$ cat config.mk
export PLATFORM = ihp-sg13g2
export DESIGN_NAME = vga_hsync
export DESIGN_NICKNAME = d
export VERILOG_FILES = /design/src/rtl/vga_hsync.sv
export SDC_FILE = /design/constraint.sdc
export NUM_CORES = 1
export LEC_CHECK = 0
export ABC_AREA = 1
export CAP_MARGIN = 5
export CORE_AREA = 18 18 81 84
export CTS_CLUSTER_SIZE = 6
export DETAILED_ROUTE_END_ITERATION = 7
export DIE_AREA = 0 0 99 102
export DONT_BUFFER_PORTS = 1
export PLACE_DENSITY = 0.67
export SETUP_SLACK_MARGIN = 0.1
export SYNTH_ARGS = -nofsm -noshare
export SYNTH_HDL_FRONTEND = slang
export SYNTH_SLANG_ARGS = --single-unit
$ cat constraint.sdc
create_clock -name clk -period 1.6 [get_ports clk]
set_clock_uncertainty 0.05 [all_clocks]
set_input_delay 0.32 -clock clk [delete_from_list [all_inputs] [get_ports clk]]
set_output_delay 0.32 -clock clk [all_outputs]
set_load 0.1 [all_outputs]
$ cat src/rtl/vga_hsync.sv
// rtl/vga_hsync.sv - horizontal timing generator for 640x480 VGA
//
// Walks SYNC -> BACK -> DISP -> FRONT, with a 10-bit position counter
// inside each phase. All outputs are registered with the phase/position
// state, so they are glitch-free and in phase with each other.
//
// Optional feature macro: VGA_HSYNC_PIX_DIV_EN
//   defined   : internal divide-by-2 register drives pix_en (50 MHz clk,
//               25 MHz pixel rate)
//   undefined : pix_en tied high, clk is the pixel clock
//
// Parameters (each 1..1023):
//   H_SYNC, H_BACK, H_DISP, H_FRONT - phase widths in pixel periods
//
// Ports:
//   clk       - system clock
//   rst       - asynchronous active-low reset
//   H_sync    - horizontal sync, low during SYNC
//   line_clk  - ~H_sync; one rising edge per line, at the start of sync
//   h_display - high during DISP
//   col_count - pixel column during DISP, 0 elsewhere
//   pix_en    - pixel-advance qualifier

module vga_hsync #(
    parameter int H_SYNC  = 96,
    parameter int H_BACK  = 48,
    parameter int H_DISP  = 640,
    parameter int H_FRONT = 16
) (
    input  logic       clk,
    input  logic       rst,
    output logic       H_sync,
    output logic       line_clk,
    output logic       h_display,
    output logic [9:0] col_count,
    output logic       pix_en
);

    localparam logic [9:0] SYNC_LAST  = 10'(H_SYNC - 1);
    localparam logic [9:0] BACK_LAST  = 10'(H_BACK - 1);
    localparam logic [9:0] DISP_LAST  = 10'(H_DISP - 1);
    localparam logic [9:0] FRONT_LAST = 10'(H_FRONT - 1);

    typedef enum logic [1:0] {
        PH_SYNC  = 2'd0,
        PH_BACK  = 2'd1,
        PH_DISP  = 2'd2,
        PH_FRONT = 2'd3
    } phase_t;

    phase_t     phase;
    phase_t     phase_nxt;
    logic [9:0] pos;
    logic [9:0] pos_nxt;
    logic [9:0] phase_last;

`ifdef VGA_HSYNC_PIX_DIV_EN
    logic pix_div;

    // Starts at 0 so the first advance after reset lands on the second edge.
    always_ff @(posedge clk or negedge rst) begin
        if (!rst) begin
            pix_div <= 1'b0;
        end else begin
            pix_div <= ~pix_div;
        end
    end

    assign pix_en = pix_div;
`else
    assign pix_en = 1'b1;
`endif

    always_comb begin
        phase_last = SYNC_LAST;
        unique case (phase)
            PH_SYNC:  phase_last = SYNC_LAST;
            PH_BACK:  phase_last = BACK_LAST;
            PH_DISP:  phase_last = DISP_LAST;
            PH_FRONT: phase_last = FRONT_LAST;
            default:  phase_last = SYNC_LAST;
        endcase
    end

    // Next-state logic; with pix_en low the next state equals the current
    // state, so the registered outputs below simply hold.
    always_comb begin
        phase_nxt = phase;
        pos_nxt   = pos;
        if (pix_en) begin
            if (pos == phase_last) begin
                pos_nxt = 10'd0;
                unique case (phase)
                    PH_SYNC:  phase_nxt = PH_BACK;
                    PH_BACK:  phase_nxt = PH_DISP;
                    PH_DISP:  phase_nxt = PH_FRONT;
                    PH_FRONT: phase_nxt = PH_SYNC;
                    default:  phase_nxt = PH_SYNC;
                endcase
            end else begin
                pos_nxt = pos + 10'd1;
            end
        end
    end

    always_ff @(posedge clk or negedge rst) begin
        if (!rst) begin
            phase <= PH_SYNC;
            pos   <= 10'd0;
        end else begin
            phase <= phase_nxt;
            pos   <= pos_nxt;
        end
    end

    // Outputs are decoded from the next state so they change on the same
    // edge as the state they describe, with no combinational decode after
    // the flops.
    always_ff @(posedge clk or negedge rst) begin
        if (!rst) begin
            H_sync    <= 1'b0;
            line_clk  <= 1'b1;
            h_display <= 1'b0;
            col_count <= 10'd0;
        end else begin
            H_sync    <= (phase_nxt != PH_SYNC);
            line_clk  <= (phase_nxt == PH_SYNC);
            h_display <= (phase_nxt == PH_DISP);
            col_count <= (phase_nxt == PH_DISP) ? pos_nxt : 10'd0;
        end
    end

endmodule

==> results of run 1 <==
## stage by stage
step | util | power (uW)
floorplan | - | 849
global route | 0.490 | 1060
CTS | 0.485 | 1030
finish | 0.490 | 1020
global placement | 0.470 | 848
detailed placement | 0.470 | 848
## repair_timing
item / in CTS / in global routing
endpoints found under the setup margin: 0 / 6
resized for setup: 0 / 1
setup buffers: 0 / 2
## flip-flops by register name, indices dropped and copies added, names as in the netlist
register / flops
pos: 10
h_display: 1
col_count: 10
line_clk: 1
H_sync: 1
phase: 2
## power groups by stage
stage | Sequential [uW] | Clock, uW | Combinational (uW)
CTS | 826 | 200 | 4.51
detailed placement | 844 | 0 | 4.51
floorplan | 844 | 0 | 4.99
global route | 823 | 229 | 4.73
finish | 827 | 190 | 4.61
global placement | 844 | 0 | 4.51
## area by class of cell
cell class,count,area (sq um),area share
timing repair buffer,2,14.5,0.00739
sequential,25,1220,0.624
tie,1,7.26,0.00370
clock inverter,3,16.3,0.00832
clock buffer,5,45.4,0.0231
inverter,15,87.1,0.0444
multi-input combinational,59,568,0.289
## worst max path at each step
stage / from / endpoint / slack, ps
5_1_grt: phase[1] / col_count[2] / 70
2_1_floorplan: pos[0] / col_count[0] / 440
4_1_cts: pos[0] / col_count[1] / 210
3_5_place_dp: pos[0] / col_count[8] / 230
3_3_place_gp: pos[0] / col_count[0] / 340
6_report: pos[0] / col_count[1] / 280
## layer usage
metal	global-route usage	share of wire	vias up
Metal5	0	0	-
Metal4	0	0.052	0
Metal3	0.0661	0.43	16
Metal2	0.0969	0.52	258
Metal1	-	-	347
## cells by family after synthesis
logic type,after synthesis,share of synthesized area
simple gates,45,0.208
flops,25,0.648
buf+inv,16,0.0499
xor+xnor,8,0.0614
compound gates,6,0.0288
other cells,1,0.00384
## synth_stat cells, drive strengths merged
| cell | instances | area share |
|---|---|---|
| nor3 | 9 | 0.051 |
| o21ai | 2 | 0.0096 |
| xor2 | 2 | 0.015 |
| inv | 15 | 0.046 |
| and2 | 4 | 0.019 |
| nand3b | 1 | 0.0067 |
| nand3 | 3 | 0.014 |
| a21oi | 4 | 0.019 |
| buf | 1 | 0.0038 |
| nor2 | 10 | 0.038 |
| tiehi | 1 | 0.0038 |
| nor2b | 5 | 0.024 |
| nand2 | 12 | 0.050 |
| xnor2 | 6 | 0.046 |
| dfrbpq | 25 | 0.65 |
| or2 | 1 | 0.0048 |
## worst register-to-register path: stages (launching register included)
cell,delay [ps]
dfrbpq_1,240
nand2_2,100
nor3_2,130
inv_1,60
nor3_1,160
nand2_2,110
xnor2_1,150
nand2_2,120
nor2b_1,80
==> results.cfg, run 1 <==
[logic_synthesis]
postSynthNetCount = 103
syn_area_sq_mm = 0.00189
synth_seq_area_share = 0.648
ys_types = 19
syn_inst = 101
postSynthAreaPerCell_sq_um = 18.7
synth-warning-count = 1
synth.ff_latch_count = 25

[setup_path]
slowest_stage = dfrbpq_1
critPathKind = reg2reg
critPathArrivalTime_ps = 1340
crit_path_max_incr_delay_ps = 240
crit_chain = nand2_2, nor3_2, inv_1, nor3_1, nand2_2, xnor2_1, nand2_2, nor2b_1
crit_buf_inv = 1
reg2reg_depth = 8
worstPathMaxFanout = 6
worst_ep_required_time_ps = 1620
r2r-start = pos[0]
worstSetupEndpointType = register
reg2reg_slack_ps = 280
timing.rr.end = col_count[1]
critPathMostFrequentCell = nand2_2
cp.depth = 8
path_delay_family = simple AND/OR/NAND/NOR gates
start_kind = register

[timing]
timing.final.hold_violations = 0
slew_viol_final = 0
rsz0062_at_grt = false
period_minus_slack_ps = 1320
period_share = 0.826
worst_pin_slew_ps = 441
drv_fanout = 0
fmax_ghz = 0.757
totalNegativeSetupSlack_ps = 0
slew-limit-headroom = 0.824
final.setup.worst_slack_ps = 278
setup-violations-final = 0
worst_hold_slack_ps = 163

[clocking]
cts_inserted_buffers = 5
clk_pin_slew_ps = 70
cts_root_buf = buf_2
ctsHoldBuffers = 0
clockBufferDepth = 2
htree_num_levels = 2
cts_sinks = 25
clk_latency_ps = 200
tritoncts = done

[global_routing]
antenna_found_initial = 0
grt_pass1_vias = 663
overflow = 0
grt_first_pass_wirelength_mm = 4.17
track_usage = 0.0401
grt_max_degree = 26

[final_layout]
diodes = 0
syn_to_final_growth_pct = 3.84
drive_gt1_frac = 0.100
final_common_cell = dfrbpq_1
design_area_sq_mm = 0.00196
layout.nets = 111
finalNonFillerCells = 110
fillCellCount = 237
layout_common_cells = 25 x dfrbpq_1, 17 x inv_1, 10 x nor2_1

[power_and_ir_drop]
p_sw_uw = 126
seq_power_share = 0.810
intPower_uw = 896
ir_worst_vdd_v = 0.00243
leakagePower_uw = 0.134
switching_share = 0.123
powerDensity_mw_per_mm2 = 521
clkPwrFrac = 0.186
p_comb_frac = 0.005

[routing]
drt-total-wl_mm = 2.51
avgViaCountPerCell = 5.65
vias = 621
dr.first_iter.drc_count = 107
drt_pass1_iterations = 4
wl_metal4_um = 130
wl_per_cell_um = 22.8
drc = 0
postRouteAntennaNets = 0
wl_metal3_mm = 1.07
drt-metal2-wl_mm = 1.31

[die]
num_tap_cells = 0
num_rows = 17
start_util = 0.471
fp.dieH_um = 102
core_sq_mm = 0.00401
io_pins = 16
dieArea_sq_mm = 0.0101
dieWidth_um = 99

[flow_run]
cap_violations = 0

[place]
dp_slack_ps = 233
io_buffers = 0
dp_cells = 100
dpl_cell_area_sq_mm = 0.00188
dp_hpwl_mm = 1.91
gp_congestion = 0.465

[hold_path]
hp-class = in2async

[outcome]
outcome = finished, final reports clean
(Power assumes the default switching activity.)
==> inputs of run 2 (changes only) <==
--- a/config.mk
+++ b/config.mk
@@ -5,14 +5,14 @@
 export SDC_FILE = /design/constraint.sdc
 export NUM_CORES = 1
 export LEC_CHECK = 0
-export ABC_AREA = 1
+export ABC_AREA = 0
 export CAP_MARGIN = 5
 export CORE_AREA = 18 18 81 84
 export CTS_CLUSTER_SIZE = 6
 export DETAILED_ROUTE_END_ITERATION = 7
 export DIE_AREA = 0 0 99 102
 export DONT_BUFFER_PORTS = 1
-export PLACE_DENSITY = 0.67
+export PLACE_DENSITY = 0.73
 export SETUP_SLACK_MARGIN = 0.1
 export SYNTH_ARGS = -nofsm -noshare
 export SYNTH_HDL_FRONTEND = slang
==> constraint.sdc (replaced) <==
create_clock -name clk -period 1.09 [get_ports clk]
set_clock_uncertainty 0.05 [all_clocks]
set_input_delay 0.218 -clock clk [delete_from_list [all_inputs] [get_ports clk]]
set_output_delay 0.218 -clock clk [all_outputs]
set_load 0.1 [all_outputs]
==> run 2 against run 1 <==
Effect of this change:
- the flow now finishes with violations (negative setup slack)
- via count up 41%
- clock-buffer cell count unchanged
- wire length up 34%
- flip-flop and latch count unchanged
- die area unchanged
- cell area up 23%
- sequential power up 48%
- first-iteration DRC count down 30%
- synthesized area up 6.6%
- core utilization up 11 points
- total power up 47%
- critical path depth down 2
==> results.cfg, run 2 <==
[die]
num_rows = 17
start_util = 0.503
core_sq_mm = 0.00401
dieArea_sq_mm = 0.0101
num_tap_cells = 0
fp.dieH_um = 102
dieWidth_um = 99
io_pins = 16

[timing]
worst_pin_slew_ps = 217
totalNegativeSetupSlack_ps = -176
final.setup.worst_slack_ps = -67.4
period_minus_slack_ps = 1160
setup-violations-final = 9
slew-limit-headroom = 0.913
rsz0062_at_grt = true
timing.final.hold_violations = 0
slew_viol_final = 0
period_share = 1.06
drv_fanout = 0
fmax_ghz = 0.864

[routing]
top_layer_used = Metal4
drt-metal2-wl_mm = 1.87
drt_pass1_iterations = 4
vias = 875
postRouteAntennaNets = 0
wl_metal3_mm = 1.25
wl_per_cell_um = 23.1
avgViaCountPerCell = 6.03
drt-total-wl_mm = 3.36
drc = 0
dr.first_iter.drc_count = 75
wl_metal4_um = 245

[global_routing]
overflow = 0
antenna_found_initial = 0
track_usage = 0.0464
grt_pass1_vias = 830
grt_max_degree = 26
grt_first_pass_wirelength_mm = 5.05

[power_and_ir_drop]
p_comb_frac = 0.004
ir_worst_vdd_v = 0.00240
clkPwrFrac = 0.187
power_uw = 1510
intPower_uw = 1320
switching_share = 0.125
seq_power_share = 0.808
powerDensity_mw_per_mm2 = 624
p_sw_uw = 189
leakagePower_uw = 0.112

[setup_path]
worst_ep_required_time_ps = 1130
reg2reg_slack_ps = -70
start_kind = register
critPathArrivalTime_ps = 1200
r2r-start = phase[0]
worstPathMaxFanout = 7
worstSetupEndpointType = register
reg2reg_depth = 6
timing.rr.end = phase[1]
critPathKind = reg2reg

[clocking]
htree_num_levels = 2
ctsHoldBuffers = 0
clk_latency_ps = 200
clk_pin_slew_ps = 80
clockBufferDepth = 2
tritoncts = done
cts_root_buf = buf_2
cts_sinks = 25
cts_inserted_buffers = 5

[logic_synthesis]
yosys.area.top_type = dfrbpq_1
synth_top_area_share = 0.608
ys_types = 27
synth-warning-count = 1
syn_area_sq_mm = 0.00202
postSynthAreaPerCell_sq_um = 19.8
synth_area_leaders = dfrbpq_1 61%, nor2_1 4.7%, xor2_1 4.3%
synth.ff_latch_count = 25
syn_inst = 102
yosysMostFrequentCell = dfrbpq_1
synth_seq_area_share = 0.608
postSynthNetCount = 104
synthFlopType = dfrbpq_1
synth_common_cells = 25 x dfrbpq_1, 13 x nor2_1, 7 x inv_1

[flow_run]
cap_violations = 0

[final_layout]
utilization = 0.602
diodes = 0
final_common_cell = buf_2
layout.nets = 146
drive_gt1_frac = 0.345
layout_common_cells = 24 x buf_2, 19 x buf_1, 15 x dfrbpq_1
design_area_sq_mm = 0.00241
syn_to_final_growth_pct = 19.8
largest_registers = col_count (10), pos (10), phase (2)

[outcome]
failed_checks = negative setup slack
outcome = finished with violations

[place]
dp_hpwl_mm = 2.06
gp_congestion = 0.455
io_buffers = 0
dpl_cell_area_sq_mm = 0.00214

[hold_path]
hp-class = in2async
[run 2: changes by cell type in the layout (fill, tap and decap cells not counted), moves of 5 or more]
cell and delta:
buf_1 +17, buf_2 +19, dfrbpq_1 -10, dfrbpq_2 +10
inv_1 -7, nand2_1 -5, nor2_2 +5, nor3_1 -7
[run 2: cell type report]
type | instances | area (sq um)
Sequential cell | 25 | 1240
Clock buffer | 5 | 45.4
Tie cell | 1 | 7.26
Inverter | 7 | 38.1
Multi-Input combinational cell | 64 | 708
Clock inverter | 3 | 16.3
Timing Repair Buffer | 40 | 357
Fill cell | 212 | 1590
[run 2: worst max-delay path by stage]
stage / start / end / slack, ps / cells past startpoint
after floorplan: phase[0] / phase[0] / 40 / 5
after global placement: pos[1] / col_count[2] / 30 / 5
after detailed placement: phase[0] / col_count[8] / -6 / 5
after CTS: phase[0] / col_count[0] / 50 / 5
after global routing: phase[0] / phase[1] / -120 / 6
final: phase[0] / phase[1] / -70 / 6
[run 2: logic make-up after synthesis]
group | after synthesis | share of synthesized area
xor gates and xnor gates | 10 | 0.0720
buffers and inverters | 12 | 0.0621
muxes | 2 | 0.0180
DFF | 25 | 0.608
other | 1 | 0.00360
AOI/OAI and AO/OA | 9 | 0.0459
and+or+nand+nor | 43 | 0.191
[run 2: layer usage]
layer / vias to the layer above / track usage
Metal5: - / 0
Metal1: 434 / -
Metal3: 47 / 0.0658
Metal2: 394 / 0.123
Metal4: 0 / 0.00329
[run 2: power by group through the flow]
| stage | registers (uW) | clock network (uW) | logic [uW] |
|---|---|---|---|
| finish | 1220 | 282 | 6.77 |
| global route | 1210 | 332 | 6.88 |
| CTS | 1220 | 295 | 6.62 |
| detailed placement | 1240 | 0 | 6.62 |
| global placement | 1240 | 0 | 6.62 |
| floorplan | 1240 | 0 | 7.32 |
[run 2: what timing repair did]
action	in CTS	in global routing
setup buffers	10	7
setup endpoints to repair	19	19
gates resized for setup	13	14
pin swaps	8	15
[run 2: critical path, stage by stage (launching register included)]
cell	delay, ps
dfrbpq_2	240
nand2b_1	90
o21ai_1	180
buf_1	130
buf_1	80
nand3_1	120
mux2_1	170
[run 2: metrics by stage]
step	worst slack, ps	std cells	hold slack [ps]
after floorplan	43.9	102	212
after global placement	29.4	120	228
after detailed placement	-5.65	120	228
after CTS	49.9	138	61.4
after global routing	-121	145	35.5
final	-67.4	145	57.1
==> inputs of run 3 (changes only) <==
--- a/config.mk
+++ b/config.mk
@@ -12,7 +12,7 @@
 export DETAILED_ROUTE_END_ITERATION = 7
 export DIE_AREA = 0 0 99 102
 export DONT_BUFFER_PORTS = 1
-export PLACE_DENSITY = 0.73
+export PLACE_DENSITY = 0.7
 export SETUP_SLACK_MARGIN = 0.1
 export SYNTH_ARGS = -nofsm -noshare
 export SYNTH_HDL_FRONTEND = slang
==> constraint.sdc (replaced) <==
create_clock -name clk -period 1.1 [get_ports clk]
set_clock_uncertainty 0.05 [all_clocks]
set_input_delay 0.22 -clock clk [delete_from_list [all_inputs] [get_ports clk]]
set_output_delay 0.22 -clock clk [all_outputs]
set_load 0.1 [all_outputs]
==> run 3 against run 2 <==
Effect of this change:
- the flow now finishes without violations
- die area did not move
- clock power fell by 1%
- flip-flop and latch count did not move
- fmax rose by 7.2%
- worst hold slack improved by 8.4 ps
- cell area barely moved
- first-iteration DRC count fell by 1.3%
- critical endpoint is now col_count[8]
- largest power group unchanged
==> results.cfg, run 3 (synthesized netlist as in run 2, its figures left out) <==
[die]
num_tap_cells = 0
core_sq_mm = 0.00401
io_pins = 16
dieWidth_um = 99
start_util = 0.503
num_rows = 17
dieArea_sq_mm = 0.0101
fp.dieH_um = 102

[setup_path]
crit_chain = buf_2, nor2b_1, and4_1, a21o_1, buf_8, a21oi_1
worstSetupEndpointType = register
worstPathMaxFanout = 6
crit_buf_inv = 2
worst_ep_required_time_ps = 1130
critPathArrivalTime_ps = 1110
critPathKind = reg2reg
crit_start = pos[5]
path_delay_family = simple AND/OR/NAND/NOR gates
r2r-start = pos[5]
start_kind = register
crit_path_max_incr_delay_ps = 220
slowest_stage = dfrbpq_2

[final_layout]
drive_gt1_frac = 0.338
final_common_cell = buf_2
syn_to_final_growth_pct = 19.9
layout_common_cells = 29 x buf_2, 17 x dfrbpq_1, 13 x buf_1
design_area_sq_mm = 0.00242
layout.nets = 146
diodes = 0
largest_registers = col_count (10), pos (10), phase (2)

[clocking]
cts_root_buf = buf_2
htree_num_levels = 2
tritoncts = done
clk_latency_ps = 190
cts_sinks = 25
clockBufferDepth = 2
ctsHoldBuffers = 0
cts_inserted_buffers = 5
clk_pin_slew_ps = 80

[power_and_ir_drop]
leakagePower_uw = 0.116
powerDensity_mw_per_mm2 = 617
clkPwrFrac = 0.186
p_comb_frac = 0.005
ir_worst_vdd_v = 0.00293
power_uw = 1490
seq_power_share = 0.809
switching_share = 0.124
intPower_uw = 1310
p_sw_uw = 185

[global_routing]
grt_first_pass_wirelength_mm = 4.97
grt_max_degree = 26
overflow = 0
grt_pass1_vias = 803
track_usage = 0.0448
antenna_found_initial = 0

[hold_path]
hp-class = in2async

[timing]
rsz0062_at_grt = true
slew_viol_final = 0
timing.final.hold_violations = 0
slew-limit-headroom = 0.913
drv_fanout = 0
fmax_ghz = 0.927
worst_hold_slack_ps = 65.5
period_minus_slack_ps = 1080
worst_pin_slew_ps = 219
setup-violations-final = 0
totalNegativeSetupSlack_ps = 0
period_share = 0.981

[routing]
postRouteAntennaNets = 0
vias = 826
dr.first_iter.drc_count = 74
drt_pass1_iterations = 4
avgViaCountPerCell = 5.70
drc = 0
drt-total-wl_mm = 3.03
wl_per_cell_um = 20.9

[outcome]
outcome = finished, final reports clean

[flow_run]
cap_violations = 0

[place]
dpl_cell_area_sq_mm = 0.00214
gp_congestion = 0.455
dp_hpwl_mm = 2.04
io_buffers = 0
## run 3: changes by cell type in the layout (fill, tap and decap cells not counted), moves of 2 or more
cell / change
a21oi_1: +3
a21oi_2: -3
buf_1: -6
buf_2: +5
dfrbpq_1: +2
dfrbpq_2: -2
## run 3: per-stage QoR
stage | cells | utilization | setup slack, ps
2_1_floorplan | 102 | - | 53.9
3_3_place_gp | 122 | 0.534 | 54.4
3_5_place_dp | 122 | 0.534 | 39.2
4_1_cts | 142 | 0.580 | 55.5
5_1_grt | 145 | 0.603 | -81.5
6_report | 145 | 0.603 | 20.7
## run 3: layer usage
metal	GRT usage	routed length, um	up-vias	part of all wire
Metal2	0.120	1660	360	0.55
Metal5	0	0	-	0
Metal1	-	-	436	-
Metal3	0.0647	1220	30	0.40
Metal4	0	146	0	0.048
## run 3: worst register-to-register path, stage delays in order (launching register included)
cell and delay (ps):
dfrbpq_2 220, buf_2 90, nor2b_1 100, and4_1 170
a21o_1 170, buf_8 110, a21oi_1 60
## run 3: final timing paths
kind / to / slack (ps) / cells past startpoint
worst max register to register: col_count[8] / 20 / 6
worst max-delay path: col_count[8] / 20 / 6
worst min-delay path: phase[1] / 70 / 0
max in group asynchronous: pos[6] / 900 / 0
min in group clk: pos[0] / 310 / 2
worst min register to register: pos[0] / 310 / 2
## run 3: final cells by class
class	count	area, sq um
Clock inverter	3	16.3
Tie cell	1	7.26
Timing Repair Buffer	40	383
Inverter	7	38.1
Clock buffer	5	45.4
Fill cell	193	1590
Multi-Input combinational cell	64	688
Sequential cell	25	1240
## run 3: repair_timing
item / in CTS / in global routing
pin swaps: 8 / 9
setup buffers: 12 / 3
resized for setup: 11 / 15
endpoints found under the hold margin: 0 / 0
endpoints found under the setup margin: 21 / 21
## run 3: power by group through the flow
| stage | clock network, uW | logic, uW | registers, uW |
|---|---|---|---|
| final | 278 | 6.72 | 1210 |
| after global routing | 320 | 6.86 | 1200 |
| after CTS | 287 | 6.56 | 1200 |
| after detailed placement | 0 | 6.56 | 1230 |
| after global placement | 0 | 6.56 | 1230 |
| after floorplan | 0 | 7.25 | 1230 |
